$ cat src/rtl/serial_subtractor_if.sv
// Handshake and operand/result bundle for serial_subtractor.
// Optional ovf signal present only when SUB_SIGNED_OVF_EN is defined.
interface serial_subtractor_if #(
  parameter int WIDTH = 8
);
  logic             start;
  logic [WIDTH-1:0] a;
  logic [WIDTH-1:0] b;
  logic             busy;
  logic             done;
  logic [WIDTH-1:0] diff;
  logic             borrow_out;
`ifdef SUB_SIGNED_OVF_EN
  logic             ovf;
`endif

  modport master (
    output start, a, b,
`ifdef SUB_SIGNED_OVF_EN
    input  ovf,
`endif
    input  busy, done, diff, borrow_out
  );

  modport slave (
    input  start, a, b,
`ifdef SUB_SIGNED_OVF_EN
    output ovf,
`endif
    output busy, done, diff, borrow_out
  );
endinterface

$ cat src/rtl/serial_subtractor.sv
// Bit-serial a - b, LSB first, one full-subtractor cell + borrow reg.
// Define SUB_SIGNED_OVF_EN to add the registered signed-overflow flag.
module serial_subtractor #(
  parameter int WIDTH = 8
) (
  input logic             clk,
  input logic             rst_n,
  serial_subtractor_if.slave bus
);
  localparam int CW = $clog2(WIDTH + 1);

  typedef enum logic [1:0] {
    IDLE,
    SHIFT,
    DONE
  } state_t;

  state_t           state;
  state_t           state_nxt;
  logic [WIDTH-1:0] a_sr;
  logic [WIDTH-1:0] b_sr;
  logic [WIDTH-1:0] res_sr;
  logic [WIDTH-1:0] diff_q;
  logic             borrow_q;
  logic             br;
  logic [CW-1:0]    cnt;
  logic             d;
  logic             br_nxt;
  logic             last;
  logic             accept;

  assign d      = a_sr[0] ^ b_sr[0] ^ br;
  assign br_nxt = (~a_sr[0] & b_sr[0])
                | (~(a_sr[0] ^ b_sr[0]) & br);
  assign last   = (cnt == CW'(WIDTH - 1));
  assign accept = (state == IDLE) && bus.start;

  assign bus.busy       = (state != IDLE);
  assign bus.done       = (state == DONE);
  assign bus.diff       = diff_q;
  assign bus.borrow_out = borrow_q;

  // State register
  always_ff @(posedge clk or negedge rst_n) begin
    if (!rst_n) state <= IDLE;
    else        state <= state_nxt;
  end

  // Next-state: run WIDTH shifts, one DONE cycle, then idle
  always_comb begin
    state_nxt = state;
    unique case (state)
      IDLE:    if (bus.start) state_nxt = SHIFT;
      SHIFT:   if (last)      state_nxt = DONE;
      DONE:    state_nxt = IDLE;
      default: state_nxt = IDLE;
    endcase
  end

  // Operand shifting, borrow chain and bit counter
  always_ff @(posedge clk or negedge rst_n) begin
    if (!rst_n) begin
      a_sr   <= '0;
      b_sr   <= '0;
      res_sr <= '0;
      br     <= 1'b0;
      cnt    <= '0;
    end else begin
      unique case (1'b1)
        accept: begin
          a_sr   <= bus.a;
          b_sr   <= bus.b;
          res_sr <= '0;
          br     <= 1'b0;
          cnt    <= '0;
        end
        (state == SHIFT): begin
          a_sr   <= a_sr >> 1;
          b_sr   <= b_sr >> 1;
          res_sr <= {d, res_sr[WIDTH-1:1]};
          br     <= br_nxt;
          cnt    <= cnt + CW'(1);
        end
        default: ;
      endcase
    end
  end

  // Result registers: loaded only on the final shift, held otherwise
  always_ff @(posedge clk or negedge rst_n) begin
    if (!rst_n) begin
      diff_q   <= '0;
      borrow_q <= 1'b0;
    end else if (state == SHIFT && last) begin
      diff_q   <= {d, res_sr[WIDTH-1:1]};
      borrow_q <= br_nxt;
    end
  end

`ifdef SUB_SIGNED_OVF_EN
  logic a_msb;
  logic b_msb;
  logic ovf_q;

  assign bus.ovf = ovf_q;

  // Keep operand signs; d on the last shift is the result sign
  always_ff @(posedge clk or negedge rst_n) begin
    if (!rst_n) begin
      a_msb <= 1'b0;
      b_msb <= 1'b0;
      ovf_q <= 1'b0;
    end else if (accept) begin
      a_msb <= bus.a[WIDTH-1];
      b_msb <= bus.b[WIDTH-1];
    end else if (state == SHIFT && last) begin
      ovf_q <= (a_msb != b_msb) && (d != a_msb);
    end
  end
`endif

endmodule

$ cat src/flat_wrapper.sv
// flat-port wrapper written by rule: the top's interface ports become plain ports
module serial_subtractor_flat 
#(
  parameter int WIDTH = 8
)
  (clk, rst_n, bus_start, bus_a, bus_b, bus_busy, bus_done, bus_diff, bus_borrow_out);
  serial_subtractor_if #(.WIDTH(WIDTH)) bus_i ();
  input logic clk;
  input logic rst_n;
  input wire logic [$bits(bus_i.start)-1:0] bus_start;
  input wire logic [$bits(bus_i.a)-1:0] bus_a;
  input wire logic [$bits(bus_i.b)-1:0] bus_b;
  output wire logic [$bits(bus_i.busy)-1:0] bus_busy;
  output wire logic [$bits(bus_i.done)-1:0] bus_done;
  output wire logic [$bits(bus_i.diff)-1:0] bus_diff;
  output wire logic [$bits(bus_i.borrow_out)-1:0] bus_borrow_out;
  assign bus_i.start = bus_start;
  assign bus_i.a = bus_a;
  assign bus_i.b = bus_b;
  assign bus_busy = bus_i.busy;
  assign bus_done = bus_i.done;
  assign bus_diff = bus_i.diff;
  assign bus_borrow_out = bus_i.borrow_out;
  serial_subtractor #(.WIDTH(WIDTH)) u_core (.clk(clk), .rst_n(rst_n), .bus(bus_i));
endmodule
$ cat config.mk
export PLATFORM = asap7
export DESIGN_NAME = serial_subtractor_flat
export DESIGN_NICKNAME = d
export VERILOG_FILES = /design/src/rtl/serial_subtractor_if.sv /design/src/rtl/serial_subtractor.sv /design/src/flat_wrapper.sv
export SDC_FILE = /design/constraint.sdc
export NUM_CORES = 1
export LEC_CHECK = 0
export ABC_CLOCK_PERIOD_IN_PS = 330
export BUFFER_PORTS_ARGS = -buffer_cell BUFx2_ASAP7_75t_R
export CORE_MARGIN = 2.5
export CORE_UTILIZATION = 45
export CORNER = BC
export DETAILED_ROUTE_END_ITERATION = 8
export HOLD_SLACK_MARGIN = 8.0
export PLACE_DENSITY = 0.67
export SYNTH_ARGS = -nofsm -noshare
export SYNTH_HDL_FRONTEND = slang
export SYNTH_SLANG_ARGS = --single-unit
$ cat constraint.sdc
# times in ps, capacitances in fF
create_clock -name clk -period 330 [get_ports clk]
set_input_delay 16.5 -clock clk [delete_from_list [all_inputs] [get_ports clk]]
set_output_delay 16.5 -clock clk [all_outputs]
set_load 2 [all_outputs]
## Yosys cells after proc, flatten, opt, wreduce, memory -nomap -nowiden

Cells that the tools add are included.

- Register bits after elaboration: 40
- Output and inout port bits: 11
- Logic and storage cells: 35

- Add/sub/neg operators: 1
- Equal/unequal tests: 5
- Muxes and demuxes: 8
- Bitwise operators: 7
- Reductions and logical operators: 6

Operators with widths:

| kind | count |
|---|---|
| 8-bit one-hot mux with 2 select lines | 3 |
| 4-bit one-hot mux with 2 select lines | 1 |
| 4-bit by 1-bit adder with 4-bit output, second input constant | 1 |
| 4-bit by 3-bit equality test with 1-bit output, second input constant | 1 |
| 2-bit 2-to-1 mux | 2 |
| 2-bit one-hot mux with 2 select lines | 1 |
| 2-bit nonzero test | 2 |
| 1-bit AND | 2 |
| 2-bit by 1-bit equality test with 1-bit output, second input constant | 1 |
| 2-bit equality test, second input constant | 1 |
| 1-bit logical AND | 2 |
| 2-bit zero test | 1 |
| 2-bit by 1-bit != test with 1-bit output, second input constant | 1 |
| 2-bit != test, second input constant | 1 |
| 1-bit inverter | 2 |
| 1-bit one-hot mux with 2 select lines | 1 |
| 2-bit AND reduction | 1 |
| 1-bit XOR | 2 |
| 1-bit bitwise OR | 1 |

## Logic depth before layout (Yosys ltp)

- Depth in word-level cells: 5
- Mapped depth: 6
- Gate-level depth less buffers: 6

## Worst setup path before layout

OpenSTA, ideal clock, no wires.

- Kind: flip-flop to flip-flop
- From: register u_core.cnt[0]
- To: register u_core.cnt[3]
- Setup time: 14.8 ps
- Arrival time: 151.4 ps
- Data required time: 315.2 ps
- Path slack: 163.8 ps
- Stages on the path, launching flop included: 6
- Clock period less this slack: 166.2 ps
- Cells stage by stage: DFFASRHQNx1 -> OR3x1 -> OR3x2 -> INVx4 -> BUFx12f -> AO221x2

- Cells in the longest elaborated chain, start to end: 2

Ends and longest elaborated chain:

| item | line | source |
|---|---|---|
| start: declaration | serial_subtractor.sv:26 | `logic [CW-1:0] cnt;` |
| start signal: assignment | serial_subtractor.sv:82 | `cnt <= cnt + CW'(1);` |
| 4-bit by 1-bit adder with 4-bit output | serial_subtractor.sv:82 |  |
| 4-bit one-hot mux with 2 select lines | serial_subtractor.sv:69 | `unique case (1'b1)` |

No other way between the ends.
A chain may end at the register's enable or synchronous reset.

## Worst setup path in the final report

- From: register u_core.state[1]
- To: output bus_done

- Cells in the longest elaborated chain, start to end: 1

Ends and longest elaborated chain:

| item | line | source |
|---|---|---|
| start: declaration | serial_subtractor.sv:18 | `state_t state;` |
| start signal: assignment | serial_subtractor.sv:46 | `else state <= state_nxt;` |
| 2-bit equality test | serial_subtractor.sv:39 | `assign bus.done = (state == DONE);` |
| end: declaration | flat_wrapper.sv:14 | `output wire logic [$bits(bus_i.done)-1:0] bus_done;` |

No other way between the ends.

==> results.json <==
{
  "status": "complete, no violations",
  "slowest_stage": "DFFASRHQNx1",
  "diodes": 0,
  "dpl_worst_slack_ps": 129.8,
  "finClkSkew_ps": 4.537,
  "internal_power_mw": 0.5161,
  "rsz0062_at_grt": "false",
  "seq_power_share_pct": 39.7,
  "postSynthRegisterBits": 39,
  "cp_data_arrival_time_ps": 204,
  "crit_start": "u_core.state[1]",
  "synthCells": 179,
  "rows": 28,
  "cts_resized": 0,
  "yosys_warnings": 1,
  "ys_seq_area_share_pct": 52.73,
  "drt-pass1-iter-count": 6,
  "die_y_um": 12.89,
  "core_um2": 59.19,
  "wl_per_cell_um": 1.712,
  "syn_to_final_growth_pct": 24.86,
  "cts_tree": "done",
  "cts.sinks": 39,
  "m2_length_um": 205,
  "num_io_pins": 30,
  "cp.required_ps": 314,
  "p_total_mw": 0.8264,
  "vias_per_cell": 6.226,
  "fin_ws_ps": 109.4,
  "cp_max_fo": 22,
  "pwr-share-comb_pct": 43.2,
  "p_leak_nw": 14.27,
  "drt_iter0_drc": 137,
  "grt.total_usage_pct": 4.136,
  "grt.overflow.total": 0,
  "drc": 0,
  "route.m4.wl_um": 50,
  "vias": 1986,
  "finalNetCount": 282,
  "clk_path_buf_depth": 2,
  "worst_pin_slew_ps": 128.7,
  "setup_viol": 0,
  "h-tree-depth": 2,
  "post-place-cells": 294,
  "path_delay_family": "buffers and inverters",
  "powerDensity_nw_per_um2": 23610,
  "port_buffers": 29,
  "swShare_pct": 37.54,
  "wirelength_um": 546,
  "fmax_mhz": 4532,
  "p_switching_mw": 0.3103,
  "grt_pass1_vias": 1859,
  "cp_num_buf_inv": 3,
  "cts_buffers": 5,
  "hpwlAfterDp_um": 379.1,
  "start_util_pct": 47.36,
  "start_kind": "register",
  "clk_latency_ps": 40,
  "crit_chain": "BUFx3 > INVx1 > AND2x2 > BUFx2",
  "worst_hold_slack_ps": 6.556,
  "min_period_ps": 220.6,
  "syn-cell-area_um2": 28.04,
  "gp_congestion": 0.5487,
  "cts_root_buffer": "BUFx2",
  "reg2reg_slack_ps": 130,
  "drive_gt1_share_pct": 28.14,
  "tns_ps": 0,
  "grt_pass1_wl_um": 900,
  "power_frac_clock_pct": 17.2,
  "endpoint_kind": "output port",
  "final_cell_area_um2": 35.01,
  "period_share_pct": 66.86,
  "fp.dieW_um": 12.89,
  "peakVddDrop_mv": 4.512,
  "die-area_um2": 166.2,
  "grt_start_max_net_pins": 40,
  "critPathMaxStageDelay_ps": 53,
  "drtAntennaViolNets": 0,
  "cts.reportedPaths.clkPinSlew_ps": 28,
  "hold_viol": 0,
  "finalMaxSlewViolations": 0,
  "yosysUniqueCellTypes": 24,
  "m3_wirelength_um": 249,
  "post-route-util_pct": 59.14,
  "place_area_um2": 32.70,
  "final_cells": 319,
  "worstReg2RegStart": "u_core.state[0]",
  "maxCapViolCount": 0,
  "hold_path_class": "in2async",
  "syn_area_per_cell_um2": 0.1566,
  "slew_headroom_pct": 59.77,
  "crit_type": "reg2out"
}
[metal layers]
layer | vias up | track usage [%]
M4 | 32 | 1.796
M6 | 0 | 0
M5 | 2 | 2.196
M7 | - | 0
M2 | 1107 | 8.836
M1 | 742 | -
M3 | 103 | 7.513
[cell usage after synthesis, drive strengths merged]
library cell	count	area share, %
NOR2	2	0.62
AND4	1	0.36
AO21	11	3.4
OAI21	1	0.42
OA21	9	3.3
OAI22	14	7.3
AO22	19	8.9
FA	1	0.73
DFFASRHQN	39	53
AND2	4	1.2
AND3	9	2.8
AO221	8	4.2
AO32	1	0.42
INV	36	5.8
TIEHI	1	0.16
NAND2	10	3.3
OR3	3	0.99
BUF	10	3.3
[layout by cell type, fill, tap and decap left out, types with 2 or more instances in the layout]
cell / n
NAND2x1: 9
NOR2x1: 2
TIEHIx1: 39
OAI22x1: 14
BUFx12: 3
INVx1: 34
OA21x2: 9
AO21x1: 11
BUFx3: 2
AO22x1: 19
AND2x2: 4
AND3x1: 9
BUFx2: 51
OR3x1: 2
AO221x1: 7
DFFASRHQNx1: 39
[worst reg2reg max path, stage by stage (launching register included)]
cell	delay, ps
DFFASRHQNx1	49
INVx2	24
NAND2x2	29
OR3x2	40
INVx4	16
AND2x2	20
AO21x1	11
[area by class of cell]
| cell class | instances | area, um^2 |
|---|---|---|
| Clock buffer | 8 | 1.064 |
| Fill cell | 345 | 24.19 |
| Inverter | 36 | 1.633 |
| Multi-Input combinational cell | 93 | 10.66 |
| Sequential cell | 39 | 14.78 |
| Tap cell | 56 | 1.633 |
| Tie cell | 39 | 1.706 |
| Timing Repair Buffer | 48 | 3.528 |
[registers in the layout, summed over array words and instances, names as in the netlist]
| register | count |
|---|---|
| u_core.a_sr | 8 |
| u_core.res_sr | 7 |
| u_core.br | 1 |
| u_core.bus.borrow_out | 1 |
| u_core.bus.diff | 8 |
| u_core.cnt | 4 |
| u_core.b_sr | 8 |
| u_core.state | 2 |
[final timing paths]
path                                            to  cells past startpoint
min in group clk                    u_core.a_sr[4]                      4
max in group asynchronous         u_core.res_sr[2]                      2
worst min-delay path                u_core.b_sr[4]                      2
worst max-delay path                      bus_done                      4
worst min register to register           u_core.br                      1
worst max register to register  u_core.bus.diff[7]                      6
[cell families (layout without fill, tap and decap cells)]
family	after synthesis	in the layout	share of synthesized area (%)
compound gates	63	63	27.93
fa+ha+maj	1	1	0.7280
buf+inv	46	92	9.100
flops	39	39	52.73
other cells	1	39	0.1560
simple gates	29	29	9.360
[power by group through the flow]
stage / combinational [mW] / sequential, mW / clock (mW)
after global placement: 0.352 / 0.332 / 0
after global routing: 0.377 / 0.332 / 0.148
after floorplan: 0.303 / 0.327 / 0
after CTS: 0.360 / 0.328 / 0.143
final: 0.357 / 0.328 / 0.142
after detailed placement: 0.354 / 0.333 / 0
[what timing repair did]
action                    CTS  global route
hold endpoints to repair   55             0
setup buffers               0             0
hold buffers               17             0
Note: power is estimated with default switching activity, not from simulation.
